File: config.mk
export PLATFORM = ihp-sg13g2
export DESIGN_NAME = slot_reel_ctrl_flat
export DESIGN_NICKNAME = d
export VERILOG_FILES = /design/src/rtl/slot_reel_if.sv /design/src/rtl/slot_reel_ctrl.sv /design/src/flat_wrapper.sv
export SDC_FILE = /design/constraint.sdc
export NUM_CORES = 1
export LEC_CHECK = 0
export BUFFER_PORTS_ARGS = -buffer_cell sg13g2_buf_1
export CORE_ASPECT_RATIO = 0.8
export CORE_MARGIN = 20
export CORE_UTILIZATION = 50
export DETAILED_ROUTE_END_ITERATION = 10
export GPL_ROUTABILITY_DRIVEN = 1
export PLACE_DENSITY = 0.73
export SYNTH_ARGS = -nofsm -noshare
export SYNTH_HDL_FRONTEND = slang
export SYNTH_SLANG_ARGS = --single-unit
File: constraint.sdc
create_clock -name clk -period 1.7 [get_ports clk]
set_input_delay 0 -clock clk [delete_from_list [all_inputs] [get_ports clk]]
set_output_delay 0 -clock clk [all_outputs]
set_load 0.03 [all_outputs]
File: src/rtl/slot_reel_if.sv
// slot_reel_if: result bus between the reel controller and the payout/display
// logic. The controller (master) presents the three reel symbols, the
// per-reel stop flags and the match flags under a valid/ready handshake.
// The consumer (slave) returns result_ready.
//   reel0..reel2  N-bit reel symbols (display and result)
//   stopped       bit k = reel k frozen
//   result_valid  reels final, triple/pair valid
//   result_ready  consumer accepts the result
//   triple, pair  match flags, only ever high with result_valid
interface slot_reel_if #(
    parameter int N = 3
);
    logic [N-1:0] reel0;
    logic [N-1:0] reel1;
    logic [N-1:0] reel2;
    logic [2:0]   stopped;
    logic         result_valid;
    logic         result_ready;
    logic         triple;
    logic         pair;

    modport master (
        output reel0, reel1, reel2, stopped, result_valid, triple, pair,
        input  result_ready
    );

    modport slave (
        input  reel0, reel1, reel2, stopped, result_valid, triple, pair,
        output result_ready
    );
endinterface

File: src/rtl/slot_reel_ctrl.sv
// slot_reel_ctrl: turns a spin request into three reels that stop one after
// another, sampling the free-running RNG symbol stream. Once the last reel
// stops, the symbol triple and the match flags are held on the result bus
// until the consumer accepts them.
// Ports:
//   clk         clock
//   reset       synchronous, active-high; aborts any spin or hold
//   rng         current RNG symbol, may change every cycle
//   spin_start  spin request, only looked at in IDLE
//   credit_ok   qualifies spin_start
//   busy        high while spinning or holding a result
//   res         result bus (reels, stopped, valid/ready, triple, pair)
module slot_reel_ctrl #(
    parameter int N           = 3,
    parameter int SPIN_CYCLES = 8
) (
    input  logic           clk,
    input  logic           reset,
    input  logic [N-1:0]   rng,
    input  logic           spin_start,
    input  logic           credit_ok,
    output logic           busy,
    slot_reel_if.master    res
);

    localparam int CW = (3 * SPIN_CYCLES > 1) ? $clog2(3 * SPIN_CYCLES) : 1;
    // cnt value sampled on the edge where each reel freezes
    localparam logic [CW-1:0] STOP0 = CW'(SPIN_CYCLES - 1);
    localparam logic [CW-1:0] STOP1 = CW'(2 * SPIN_CYCLES - 1);
    localparam logic [CW-1:0] STOP2 = CW'(3 * SPIN_CYCLES - 1);

    typedef enum logic [1:0] {
        ST_IDLE = 2'd0,
        ST_SPIN = 2'd1,
        ST_HOLD = 2'd2
    } state_t;

    state_t          state_r;
    state_t          state_nxt_s;
    logic [CW-1:0]   cnt_r;
    logic [CW-1:0]   cnt_nxt_s;
    logic [N-1:0]    reel_r     [3];
    logic [N-1:0]    reel_nxt_s [3];
    logic [2:0]      stopped_r;
    logic [2:0]      stopped_nxt_s;
    logic            busy_r;
    logic            busy_nxt_s;
    logic            valid_r;
    logic            valid_nxt_s;
    logic            triple_r;
    logic            triple_nxt_s;
    logic            pair_r;
    logic            pair_nxt_s;
    logic [1:0]      flags_s;
    logic            accept_s;

    // {triple, pair} for a symbol triple; the two flags are mutually exclusive
    function automatic logic [1:0] match_flags(
        input logic [N-1:0] a,
        input logic [N-1:0] b,
        input logic [N-1:0] c
    );
        logic t;
        logic p;
        t = (a == b) && (b == c);
        p = !t && ((a == b) || (b == c) || (a == c));
        return {t, p};
    endfunction

    assign accept_s = spin_start & credit_ok;

    // State register
    always_ff @(posedge clk) begin
        if (reset) begin
            state_r <= ST_IDLE;
        end else begin
            state_r <= state_nxt_s;
        end
    end

    // Next-state decode
    always_comb begin
        state_nxt_s = state_r;
        case (state_r)
            ST_IDLE: begin
                if (accept_s) begin
                    state_nxt_s = ST_SPIN;
                end else begin
                    state_nxt_s = ST_IDLE;
                end
            end
            ST_SPIN: begin
                if (cnt_r == STOP2) begin
                    state_nxt_s = ST_HOLD;
                end else begin
                    state_nxt_s = ST_SPIN;
                end
            end
            ST_HOLD: begin
                // result_valid is always high in HOLD, so ready alone completes the transfer
                if (res.result_ready) begin
                    state_nxt_s = ST_IDLE;
                end else begin
                    state_nxt_s = ST_HOLD;
                end
            end
            default: begin
                state_nxt_s = ST_IDLE;
            end
        endcase
    end

    // Next values of the counter, reels and all registered outputs
    always_comb begin
        cnt_nxt_s     = cnt_r;
        stopped_nxt_s = stopped_r;
        busy_nxt_s    = busy_r;
        valid_nxt_s   = valid_r;
        triple_nxt_s  = triple_r;
        pair_nxt_s    = pair_r;
        flags_s       = 2'b00;
        for (int k = 0; k < 3; k++) begin
            reel_nxt_s[k] = reel_r[k];
        end
        case (state_r)
            ST_IDLE: begin
                // reels and stopped keep the last result until a spin is taken
                if (accept_s) begin
                    cnt_nxt_s     = '0;
                    stopped_nxt_s = 3'b000;
                    busy_nxt_s    = 1'b1;
                end else begin
                    busy_nxt_s    = 1'b0;
                end
            end
            ST_SPIN: begin
                // every reel that is still spinning follows rng, including on its stop edge
                for (int k = 0; k < 3; k++) begin
                    if (!stopped_r[k]) begin
                        reel_nxt_s[k] = rng;
                    end else begin
                        reel_nxt_s[k] = reel_r[k];
                    end
                end
                if (cnt_r == STOP0) begin
                    stopped_nxt_s[0] = 1'b1;
                end else if (cnt_r == STOP1) begin
                    stopped_nxt_s[1] = 1'b1;
                end else begin
                    stopped_nxt_s[1:0] = stopped_r[1:0];
                end
                if (cnt_r == STOP2) begin
                    // last reel stops: flags come from the values being registered now
                    stopped_nxt_s[2] = 1'b1;
                    valid_nxt_s      = 1'b1;
                    flags_s          = match_flags(reel_nxt_s[0], reel_nxt_s[1], reel_nxt_s[2]);
                    triple_nxt_s     = flags_s[1];
                    pair_nxt_s       = flags_s[0];
                    cnt_nxt_s        = cnt_r;
                end else begin
                    cnt_nxt_s        = cnt_r + CW'(1);
                end
            end
            ST_HOLD: begin
                if (res.result_ready) begin
                    busy_nxt_s   = 1'b0;
                    valid_nxt_s  = 1'b0;
                    triple_nxt_s = 1'b0;
                    pair_nxt_s   = 1'b0;
                end else begin
                    valid_nxt_s  = 1'b1;
                end
            end
            default: begin
                cnt_nxt_s     = '0;
                stopped_nxt_s = 3'b000;
                busy_nxt_s    = 1'b0;
                valid_nxt_s   = 1'b0;
                triple_nxt_s  = 1'b0;
                pair_nxt_s    = 1'b0;
            end
        endcase
    end

    // Datapath and output registers
    always_ff @(posedge clk) begin
        if (reset) begin
            cnt_r     <= '0;
            stopped_r <= 3'b000;
            busy_r    <= 1'b0;
            valid_r   <= 1'b0;
            triple_r  <= 1'b0;
            pair_r    <= 1'b0;
            for (int k = 0; k < 3; k++) begin
                reel_r[k] <= '0;
            end
        end else begin
            cnt_r     <= cnt_nxt_s;
            stopped_r <= stopped_nxt_s;
            busy_r    <= busy_nxt_s;
            valid_r   <= valid_nxt_s;
            triple_r  <= triple_nxt_s;
            pair_r    <= pair_nxt_s;
            for (int k = 0; k < 3; k++) begin
                reel_r[k] <= reel_nxt_s[k];
            end
        end
    end

    assign busy             = busy_r;
    assign res.reel0        = reel_r[0];
    assign res.reel1        = reel_r[1];
    assign res.reel2        = reel_r[2];
    assign res.stopped      = stopped_r;
    assign res.result_valid = valid_r;
    assign res.triple       = triple_r;
    assign res.pair         = pair_r;

endmodule

File: src/flat_wrapper.sv
// flat-port wrapper written by rule: the top's interface ports become plain ports
module slot_reel_ctrl_flat 
#(
    parameter int N           = 3,
    parameter int SPIN_CYCLES = 8
)
  (clk, reset, rng, spin_start, credit_ok, busy, res_reel0, res_reel1, res_reel2, res_stopped, res_result_valid, res_triple, res_pair, res_result_ready);
  slot_reel_if #(.N(N)) res_i ();
  input  logic clk;
  input  logic reset;
  input  logic [N-1:0] rng;
  input  logic spin_start;
  input  logic credit_ok;
  output logic busy;
  output wire logic [$bits(res_i.reel0)-1:0] res_reel0;
  output wire logic [$bits(res_i.reel1)-1:0] res_reel1;
  output wire logic [$bits(res_i.reel2)-1:0] res_reel2;
  output wire logic [$bits(res_i.stopped)-1:0] res_stopped;
  output wire logic [$bits(res_i.result_valid)-1:0] res_result_valid;
  output wire logic [$bits(res_i.triple)-1:0] res_triple;
  output wire logic [$bits(res_i.pair)-1:0] res_pair;
  input wire logic [$bits(res_i.result_ready)-1:0] res_result_ready;
  assign res_reel0 = res_i.reel0;
  assign res_reel1 = res_i.reel1;
  assign res_reel2 = res_i.reel2;
  assign res_stopped = res_i.stopped;
  assign res_result_valid = res_i.result_valid;
  assign res_triple = res_i.triple;
  assign res_pair = res_i.pair;
  assign res_i.result_ready = res_result_ready;
  slot_reel_ctrl #(.N(N), .SPIN_CYCLES(SPIN_CYCLES)) u_core (.clk(clk), .reset(reset), .rng(rng), .spin_start(spin_start), .credit_ok(credit_ok), .busy(busy), .res(res_i));
endmodule
==> impl_results.html, run 1 <==
<table>
<tr><th>Metric</th><th>Value</th></tr>
<tr><th colspan="2">Placed design</th></tr>
<tr><td>Final weighted congestion in routability-driven placement</td><td>0.475</td></tr>
<tr><td>Detailed Place HPWL</td><td>between 3000 and 4000 µm</td></tr>
<tr><td>Number of buffer cells added on primary ports</td><td>23</td></tr>
<tr><th colspan="2">Detailed routing</th></tr>
<tr><td>Final Routed Wirelength</td><td>4350 µm</td></tr>
<tr><td>Detailed-routing iteration count for the pre-antenna-repair pass</td><td>4</td></tr>
<tr><td>Post-DR wirelength/cell</td><td>20.6 µm</td></tr>
<tr><td>Iteration-0 DRC Markers</td><td>60</td></tr>
<tr><td>Vias/cell</td><td>5.67</td></tr>
<tr><td>Remaining design rule violation count</td><td>0</td></tr>
<tr><td>Antenna Violating Nets Remaining</td><td>0</td></tr>
<tr><td>Total vias in the final route</td><td>between 1000 and 1500</td></tr>
<tr><th colspan="2">Synth</th></tr>
<tr><td>Synthesized area</td><td>between 2000 and 3000 µm²</td></tr>
<tr><td>Most repeated cell in the gate-level netlist after synthesis</td><td>sg13g2_dfrbpq_1</td></tr>
<tr><td>Flip-flop and latch count after synthesis</td><td>23</td></tr>
<tr><td>Fraction of post-synthesis cell area in the top cell type by area</td><td>43.9%</td></tr>
<tr><td>Number of synthesis warnings</td><td>2</td></tr>
<tr><td>Number of different library cells in the post-synthesis netlist</td><td>31</td></tr>
<tr><td>Top cells by area, synth</td><td>sg13g2_dfrbpq_1, sg13g2_o21ai_1, sg13g2_xnor2_1, sg13g2_a21oi_1, sg13g2_nand2_1</td></tr>
<tr><td>Share of synthesized area occupied by flip-flops and latches</td><td>between 40% and 50%</td></tr>
<tr><td>Post-synthesis cell type with the largest combined area</td><td>sg13g2_dfrbpq_1</td></tr>
<tr><td>Cell count after synthesis</td><td>160</td></tr>
<tr><td>Dominant register cell in the synthesized netlist</td><td>sg13g2_dfrbpq_1</td></tr>
<tr><td>Cell types with the highest counts after synthesis</td><td>sg13g2_dfrbpq_1, sg13g2_o21ai_1, sg13g2_a21oi_1, sg13g2_nand2_1, sg13g2_xnor2_1</td></tr>
<tr><td>Average size of a mapped cell</td><td>16.0 µm²</td></tr>
<tr><th colspan="2">CTS</th></tr>
<tr><td>Number of clock buffers inserted by TritonCTS</td><td>5</td></tr>
<tr><td>H-Tree Depth</td><td>2</td></tr>
<tr><td>Clock tree from TritonCTS</td><td>done</td></tr>
<tr><td>Number of hold-repair buffers added at the cts stage</td><td>0</td></tr>
<tr><td>Largest buffer count on any clock path</td><td>2</td></tr>
<tr><td>Count of instances resized after the clock tree is built</td><td>0</td></tr>
<tr><td>Cell chosen for the clock root</td><td>sg13g2_buf_4</td></tr>
<tr><td>Skew-Pair Late Insertion Delay</td><td>0.18 ns</td></tr>
<tr><td>Setup repair bufs after CTS</td><td>0</td></tr>
<tr><td>Clock transition at path regs</td><td>0.04 ns</td></tr>
<tr><td>Clock tree sinks</td><td>23</td></tr>
<tr><th colspan="2">Critical path</th></tr>
<tr><td>Signal arrival time at the worst endpoint</td><td>approximately 1.3 ns</td></tr>
<tr><td>Nature of the critical path startpoint</td><td>register</td></tr>
<tr><td>Required time of the critical path</td><td>1.77 ns</td></tr>
<tr><td>Slack of the worst reg-to-reg path</td><td>0.52 ns</td></tr>
<tr><td>Critical path start-end classification</td><td>register to register</td></tr>
<tr><td>Startpoint of the most critical register-to-register path</td><td>u_core.cnt_r[0]$_SDFFE_PP0P_</td></tr>
<tr><td>Type of destination of the critical path</td><td>register</td></tr>
<tr><td>Crit Path Max Fanout</td><td>6</td></tr>
<tr><td>Terminus of the critical flop-to-flop path</td><td>u_core.res.pair$_SDFFE_PP0P_</td></tr>
<tr><td>Depth of the most critical reg-to-reg path</td><td>6</td></tr>
<tr><th colspan="2">Floorplanning</th></tr>
<tr><td>Effective utilization at floorplan</td><td>53.3%</td></tr>
<tr><td>Overall die area</td><td>12500 µm²</td></tr>
<tr><td>Core region area</td><td>4820 µm²</td></tr>
<tr><td>Number of placed I/O pins</td><td>24</td></tr>
<tr><td>DIE WIDTH</td><td>approximately 120 µm</td></tr>
<tr><td>Chip height</td><td>104 µm</td></tr>
<tr><td>Tap cell count</td><td>0</td></tr>
<tr><td>Placement Rows</td><td>16</td></tr>
<tr><th colspan="2">Final layout</th></tr>
<tr><td>Sequential standard cell area</td><td>1130 µm²</td></tr>
<tr><td>Layout Area Growth over Synthesis</td><td>12.9%</td></tr>
<tr><td>Share of post-route cells with drive strength above 1</td><td>3.32%</td></tr>
<tr><td>Count of fill cells added during filler insertion</td><td>266</td></tr>
<tr><td>Area of the multi-input gates</td><td>1270 µm²</td></tr>
<tr><td>Inserted Diodes</td><td>0</td></tr>
<tr><td>Final Net Count</td><td>220</td></tr>
<tr><th colspan="2">Timing</th></tr>
<tr><td>Sum of negative setup slack</td><td>0 ns</td></tr>
<tr><td>Transition time of the tightest slew-check pin</td><td>roughly 0.23 ns</td></tr>
<tr><td>Peak clock frequency supported by timing</td><td>850 MHz</td></tr>
<tr><td>Ratio of final minimum period to clock period</td><td>69.2%</td></tr>
<tr><td>Clock skew after layout</td><td>0.00340 ns</td></tr>
<tr><td>Remaining max-slew budget at the tightest pin</td><td>91.0%</td></tr>
<tr><td>Final hold vios</td><td>0</td></tr>
<tr><td>Final Critical Period</td><td>1.18 ns</td></tr>
<tr><td>Final-report max-slew violation count</td><td>0</td></tr>
<tr><td>Finish-stage setup viols</td><td>0</td></tr>
<tr><td>Max-fanout violation count</td><td>0</td></tr>
<tr><td>Setup repair after global routing missed its margin</td><td>no</td></tr>
<tr><th colspan="2">GRT</th></tr>
<tr><td>Number of global-route vias before repair</td><td>~1300</td></tr>
<tr><td>Aggregate global routing overflow</td><td>0</td></tr>
<tr><td>Initial antenna violation count</td><td>0</td></tr>
<tr><td>Pin count of the biggest net entering global routing</td><td>9</td></tr>
<tr><td>Total global-route track usage</td><td>5.08%</td></tr>
<tr><td>Wire length of the first global-routing pass</td><td>around 7200 µm</td></tr>
<tr><th colspan="2">Flow run</th></tr>
<tr><td>Maximum capacitance violations</td><td>0</td></tr>
<tr><th colspan="2">Status</th></tr>
<tr><td>Outcome</td><td>completed</td></tr>
<tr><th colspan="2">Power</th></tr>
<tr><td>Pwr per Cell Area</td><td>~370 nW/µm²</td></tr>
<tr><td>Maximum VDD drop</td><td>6.06 mV</td></tr>
<tr><td>Total power of the final layout</td><td>1.08 mW</td></tr>
<tr><td>Leakage Power</td><td>131 nW</td></tr>
<tr><th colspan="2">Hold path</th></tr>
<tr><td>Destination of the worst hold path</td><td>u_core.state_r[0]$_SDFF_PP0_</td></tr>
<tr><td>Cell count of the worst hold path</td><td>3</td></tr>
<tr><td>Tightest Hold Check Type</td><td>primary input to register</td></tr>
<tr><td>Hold path start</td><td>spin_start</td></tr>
</table>
routing by layer:
metal,track usage (%),wire length (µm),vias up
Metal5,0,0,-
Metal4,0,55,0
Metal3,8.50,2030,18
Metal2,12.3,2260,529
Metal1,-,-,649
worst max-delay path: stages, from the launching register on:
cell,delay [ns]
sg13g2_dfrbpq_1,0.23
sg13g2_nand3_1,0.16
sg13g2_nor3_2,0.18
sg13g2_nand2_1,0.17
sg13g2_or2_1,0.15
sg13g2_a21oi_1,0.07
sg13g2_a21o_1,0.11
where the power goes:
| group | switching (mW) | internal [mW] |
|---|---|---|
| clock network | 0.111 | 0.110 |
| registers | 0.0130 | 0.749 |
| logic | 0.0600 | 0.0349 |
| total | 0.184 | 0.894 |
through the flow:
step	hold slack, ns	instance area, µm²	utilization, %	std cells	worst slack (ns)
2_1_floorplan	0.106	2730	-	182	0.458
5_1_grt	0.0295	2900	60.2	211	0.387
3_5_place_dp	0.208	2820	58.5	205	0.550
3_3_place_gp	0.206	2820	58.5	205	0.555
6_report	0.0178	2900	60.2	211	0.524
4_1_cts	0.00887	2900	60.2	211	0.529
cell usage in the layout (no fill, tap or decap), types with 3 or more instances in the layout:
master	Yosys	layout
sg13g2_xnor2_1	12	12
sg13g2_nand3_1	5	5
sg13g2_o21ai_1	21	21
sg13g2_buf_1	5	32
sg13g2_nor2_1	11	11
sg13g2_nor2b_1	5	5
sg13g2_a21oi_1	19	19
sg13g2_dfrbpq_1	23	23
sg13g2_tiehi	1	23
sg13g2_mux2_1	5	5
sg13g2_xor2_1	6	6
sg13g2_and2_1	3	3
sg13g2_inv_1	4	5
sg13g2_nand2_1	16	16
sg13g2_buf_4	0	5
flip-flops by register name, indices dropped and copies added, names as in the netlist:
register / flops
u_core.reel_r: 9
u_core.cnt_r: 5
u_core.res.stopped: 3
u_core.state_r: 2
u_core.busy: 1
u_core.res.pair: 1
u_core.res.result_valid: 1
u_core.res.triple: 1
logic make-up after synthesis:
group,share of synthesized area [%]
and+or+nand+nor,18.0
other,0.283
xor gates and xnor gates,10.2
buffers and inverters,6.22
muxes,4.31
DFF,43.9
AOI/OAI and AO/OA,17.1
how the worst max path moves through the flow:
stage	depth (start not counted)	from	end
after floorplan	7	u_core.res.stopped[2]$_SDFFE_PP0P_	u_core.res.pair$_SDFFE_PP0P_
after global placement	6	u_core.res.stopped[2]$_SDFFE_PP0P_	u_core.res.pair$_SDFFE_PP0P_
after detailed placement	6	u_core.res.stopped[2]$_SDFFE_PP0P_	u_core.res.pair$_SDFFE_PP0P_
after CTS	6	u_core.res.stopped[2]$_SDFFE_PP0P_	u_core.res.pair$_SDFFE_PP0P_
after global routing	6	u_core.res.stopped[2]$_SDFFE_PP0P_	u_core.res.pair$_SDFFE_PP0P_
final	6	u_core.cnt_r[0]$_SDFFE_PP0P_	u_core.res.pair$_SDFFE_PP0P_
final cells by class:
type | instances | share of cell area [%]
Clock buffer | 5 | 2.50
Clock inverter | 1 | 0.188
Inverter | 4 | 0.751
Multi-Input combinational cell | 123 | 43.9
Sequential cell | 23 | 38.9
Tie cell | 23 | 5.76
Timing Repair Buffer | 32 | 8.01
No activity file was read; power rests on OpenSTA's default activity.
==> run 2, diff against run 1 <==
--- a/config.mk
+++ b/config.mk
@@ -11,7 +11,7 @@
 export CORE_UTILIZATION = 50
 export DETAILED_ROUTE_END_ITERATION = 10
 export GPL_ROUTABILITY_DRIVEN = 1
-export PLACE_DENSITY = 0.73
+export PLACE_DENSITY = 0.75
 export SYNTH_ARGS = -nofsm -noshare
 export SYNTH_HDL_FRONTEND = slang
 export SYNTH_SLANG_ARGS = --single-unit
==> constraint.sdc (replaced) <==
create_clock -name clk -period 1 [get_ports clk]
set_input_delay 0 -clock clk [delete_from_list [all_inputs] [get_ports clk]]
set_output_delay 0 -clock clk [all_outputs]
set_load 0.03 [all_outputs]
==> run 2 against run 1 <==
Net effect:
- the run now ends with negative setup slack unresolved
- global-route usage is 0.85 points higher
- design area increased by 11%
- clock skew up 0.0042 ns
- routed wire length grew 21%
- sequential cell count did not move
- via count grew 17%
- sequential power up 69%
==> impl_results.html, run 2 (synthesized netlist as in run 1, its figures left out) <==
<table>
<tr><th>Metric</th><th>Value</th></tr>
<tr><th colspan="2">Final layout</th></tr>
<tr><td>Layout Area Growth over Synthesis</td><td>25.7%</td></tr>
<tr><td>Register with the most flip-flops</td><td>u_core.reel_r</td></tr>
<tr><td>Flip-flop count of the largest register, all copies and words added</td><td>9</td></tr>
<tr><td>Inserted Diodes</td><td>0</td></tr>
<tr><td>Most common library cell in the layout ignoring fill and taps</td><td>sg13g2_buf_1</td></tr>
<tr><td>Commonest cells after routing, fill and taps aside</td><td>sg13g2_buf_1, sg13g2_tiehi, sg13g2_o21ai_1, sg13g2_a21oi_1, sg13g2_dfrbpq_1</td></tr>
<tr><td>Share of post-route cells with drive strength above 1</td><td>8.80%</td></tr>
<tr><td>Number of standard cells in the final layout excluding fillers</td><td>250</td></tr>
<tr><td>Core occupancy in the finished layout</td><td>about two thirds</td></tr>
<tr><td>Count of fill cells added during filler insertion</td><td>268</td></tr>
<tr><td>Final std cell area, no fill</td><td>approximately 3200 µm²</td></tr>
<tr><td>Final Net Count</td><td>258</td></tr>
<tr><th colspan="2">Critical path</th></tr>
<tr><td>Depth of the most critical reg-to-reg path</td><td>6</td></tr>
<tr><td>Type of destination of the critical path</td><td>register</td></tr>
<tr><td>Slack of the worst reg-to-reg path</td><td>-0.09 ns</td></tr>
<tr><td>Signal arrival time at the worst endpoint</td><td>1.17 ns</td></tr>
<tr><td>Nature of the critical path startpoint</td><td>register</td></tr>
<tr><td>Required time of the critical path</td><td>1.09 ns</td></tr>
<tr><td>Crit Path Max Fanout</td><td>4</td></tr>
<tr><td>Terminus of the critical flop-to-flop path</td><td>u_core.res.pair$_SDFFE_PP0P_</td></tr>
<tr><td>Startpoint of the most critical register-to-register path</td><td>u_core.res.stopped[2]$_SDFFE_PP0P_</td></tr>
<tr><td>Critical path start-end classification</td><td>register to register</td></tr>
<tr><th colspan="2">Placed design</th></tr>
<tr><td>Detailed Place HPWL</td><td>4170 µm</td></tr>
<tr><td>Number of buffer cells added on primary ports</td><td>23</td></tr>
<tr><td>Final weighted congestion in routability-driven placement</td><td>between 0.4 and 0.5</td></tr>
<tr><td>Pre-CTS setup slack</td><td>-0.0789 ns</td></tr>
<tr><td>Area of placed instances</td><td>around 3100 µm²</td></tr>
<tr><td>Number of cells after detailed placement</td><td>between 200 and 250</td></tr>
<tr><th colspan="2">GRT</th></tr>
<tr><td>Number of global-route vias before repair</td><td>1380</td></tr>
<tr><td>Pin count of the biggest net entering global routing</td><td>9</td></tr>
<tr><td>Aggregate global routing overflow</td><td>0</td></tr>
<tr><td>Wire length of the first global-routing pass</td><td>8220 µm</td></tr>
<tr><td>Total global-route track usage</td><td>5.93%</td></tr>
<tr><td>Initial antenna violation count</td><td>0</td></tr>
<tr><th colspan="2">Detailed routing</th></tr>
<tr><td>Detailed-routing iteration count for the pre-antenna-repair pass</td><td>4</td></tr>
<tr><td>Final Routed Wirelength</td><td>5280 µm</td></tr>
<tr><td>Total vias in the final route</td><td>1399</td></tr>
<tr><td>Antenna Violating Nets Remaining</td><td>0</td></tr>
<tr><td>Iteration-0 DRC Markers</td><td>63</td></tr>
<tr><td>Post-DR wirelength/cell</td><td>between 20 and 25 µm</td></tr>
<tr><td>Vias/cell</td><td>5.60</td></tr>
<tr><td>Remaining design rule violation count</td><td>0</td></tr>
<tr><th colspan="2">Timing</th></tr>
<tr><td>Peak clock frequency supported by timing</td><td>921 MHz</td></tr>
<tr><td>Remaining max-slew budget at the tightest pin</td><td>90.3%</td></tr>
<tr><td>Finish-stage setup viols</td><td>2</td></tr>
<tr><td>Final-report max-slew violation count</td><td>0</td></tr>
<tr><td>Worst hold margin</td><td>between 0.005 and 0.006 ns</td></tr>
<tr><td>Max-fanout violation count</td><td>0</td></tr>
<tr><td>Worst Slack Setup Final</td><td>-0.0853 ns</td></tr>
<tr><td>Final hold vios</td><td>0</td></tr>
<tr><td>Ratio of final minimum period to clock period</td><td>109%</td></tr>
<tr><td>Clock skew after layout</td><td>between 0.007 and 0.008 ns</td></tr>
<tr><td>Setup repair after global routing missed its margin</td><td>yes</td></tr>
<tr><td>Transition time of the tightest slew-check pin</td><td>~0.24 ns</td></tr>
<tr><td>Final Critical Period</td><td>1.09 ns</td></tr>
<tr><th colspan="2">CTS</th></tr>
<tr><td>Clock transition at path regs</td><td>0.05 ns</td></tr>
<tr><td>Number of clock buffers inserted by TritonCTS</td><td>5</td></tr>
<tr><td>Clock tree sinks</td><td>23</td></tr>
<tr><td>Cell chosen for the clock root</td><td>sg13g2_buf_4</td></tr>
<tr><td>Largest buffer count on any clock path</td><td>2</td></tr>
<tr><td>Skew-Pair Late Insertion Delay</td><td>0.19 ns</td></tr>
<tr><td>H-Tree Depth</td><td>2</td></tr>
<tr><td>Clock tree from TritonCTS</td><td>done</td></tr>
<tr><td>Number of hold-repair buffers added at the cts stage</td><td>0</td></tr>
<tr><th colspan="2">Power</th></tr>
<tr><td>Maximum VDD drop</td><td>around 6 mV</td></tr>
<tr><td>Pwr per Cell Area</td><td>between 500 and 600 nW/µm²</td></tr>
<tr><td>Leakage Power</td><td>about 110 nW</td></tr>
<tr><th colspan="2">Hold path</th></tr>
<tr><td>Tightest Hold Check Type</td><td>primary input to register</td></tr>
<tr><td>Hold path start</td><td>reset</td></tr>
<tr><td>Destination of the worst hold path</td><td>u_core.reel_r[0][8]$_SDFFE_PP0P_</td></tr>
<tr><td>Cell count of the worst hold path</td><td>2</td></tr>
<tr><th colspan="2">Floorplanning</th></tr>
<tr><td>Overall die area</td><td>approximately 13000 µm²</td></tr>
<tr><td>Effective utilization at floorplan</td><td>approximately 53%</td></tr>
<tr><td>Chip height</td><td>104 µm</td></tr>
<tr><td>Core region area</td><td>4820 µm²</td></tr>
<tr><td>Number of placed I/O pins</td><td>24</td></tr>
<tr><td>Tap cell count</td><td>0</td></tr>
<tr><td>DIE WIDTH</td><td>around 120 µm</td></tr>
<tr><td>Placement Rows</td><td>16</td></tr>
<tr><th colspan="2">Status</th></tr>
<tr><td>Failing checks</td><td>negative setup slack</td></tr>
<tr><td>Outcome</td><td>finished with violations</td></tr>
<tr><th colspan="2">Flow run</th></tr>
<tr><td>Maximum capacitance violations</td><td>0</td></tr>
</table>
[run 2: changes by cell type in the layout (fill, tap and decap cells not counted)]
cell and change:
sg13g2_nand2_2 +2, sg13g2_buf_1 +33, sg13g2_nor3_2 +1, sg13g2_dfrbpq_1 -5
sg13g2_dfrbpq_2 +5, sg13g2_buf_4 +1, sg13g2_nor2b_2 +1, sg13g2_buf_2 +5
sg13g2_nand2_1 -2, sg13g2_nor2b_1 -1, sg13g2_nor3_1 -1
[run 2: routing by layer]
metal	wire length [µm]	part of all wire, %	vias to the layer above	global-route usage [%]
Metal5	0	0	-	0
Metal4	250	4.7	0	0
Metal3	2330	44	46	9.54
Metal2	2700	51	625	14.8
Metal1	-	-	728	-
[run 2: repair_timing]
item / 4_1_cts / 5_1_grt
gates resized for setup: 2 / 6
endpoints found under the setup margin: 3 / 10
cloned: 0 / 0
pin swaps: 2 / 5
setup buffers: 0 / 2
[run 2: report_power, final]
part | switching [mW] | total, mW | internal (mW)
Combinational | 0.120 | 0.195 | 0.0753
Sequential | 0.0165 | 1.29 | 1.27
Clock | 0.210 | 0.409 | 0.199
[run 2: worst max-delay path by stage]
stage / start / endpoint / slack [ns] / cells past startpoint
2_1_floorplan: u_core.res.stopped[2]$_SDFFE_PP0P_ / u_core.res.pair$_SDFFE_PP0P_ / -0.13 / 7
6_report: u_core.res.stopped[2]$_SDFFE_PP0P_ / u_core.res.pair$_SDFFE_PP0P_ / -0.09 / 6
4_1_cts: u_core.res.stopped[2]$_SDFFE_PP0P_ / u_core.res.pair$_SDFFE_PP0P_ / -0.09 / 6
3_3_place_gp: u_core.reel_r[0][4]$_SDFFE_PP0P_ / u_core.res.pair$_SDFFE_PP0P_ / -0.03 / 7
5_1_grt: u_core.res.stopped[2]$_SDFFE_PP0P_ / u_core.res.triple$_SDFFE_PP0P_ / -0.16 / 6
3_5_place_dp: u_core.res.stopped[2]$_SDFFE_PP0P_ / u_core.res.pair$_SDFFE_PP0P_ / -0.08 / 6
[run 2: area by class of cell]
cell class                 instances  area (µm²)  share of cell area (%)
clock buffer                       6        79.8                    2.47
clock inverter                     1        5.44                   0.169
inverter                           4        21.8                   0.675
multi-input combinational        123        1290                    40.0
sequential                        23        1140                    35.2
timing repair buffer              70         524                    16.3
tie                               23         167                    5.17
[run 2: critical path, stage by stage (launching register included)]
cell	delay, ns
sg13g2_dfrbpq_2	0.21
sg13g2_mux2_1	0.18
sg13g2_xnor2_1	0.09
sg13g2_nand2_1	0.06
sg13g2_a221oi_1	0.21
sg13g2_a21oi_1	0.11
sg13g2_a21o_1	0.12
[run 2: through the flow]
stage / TNS (ns) / power [mW]
final: -0.168 / 1.89
after global routing: -0.413 / 1.97
after CTS: -0.203 / 1.90
after detailed placement: -0.151 / 1.50
after global placement: -0.0304 / 1.49
after floorplan: -0.219 / 1.43
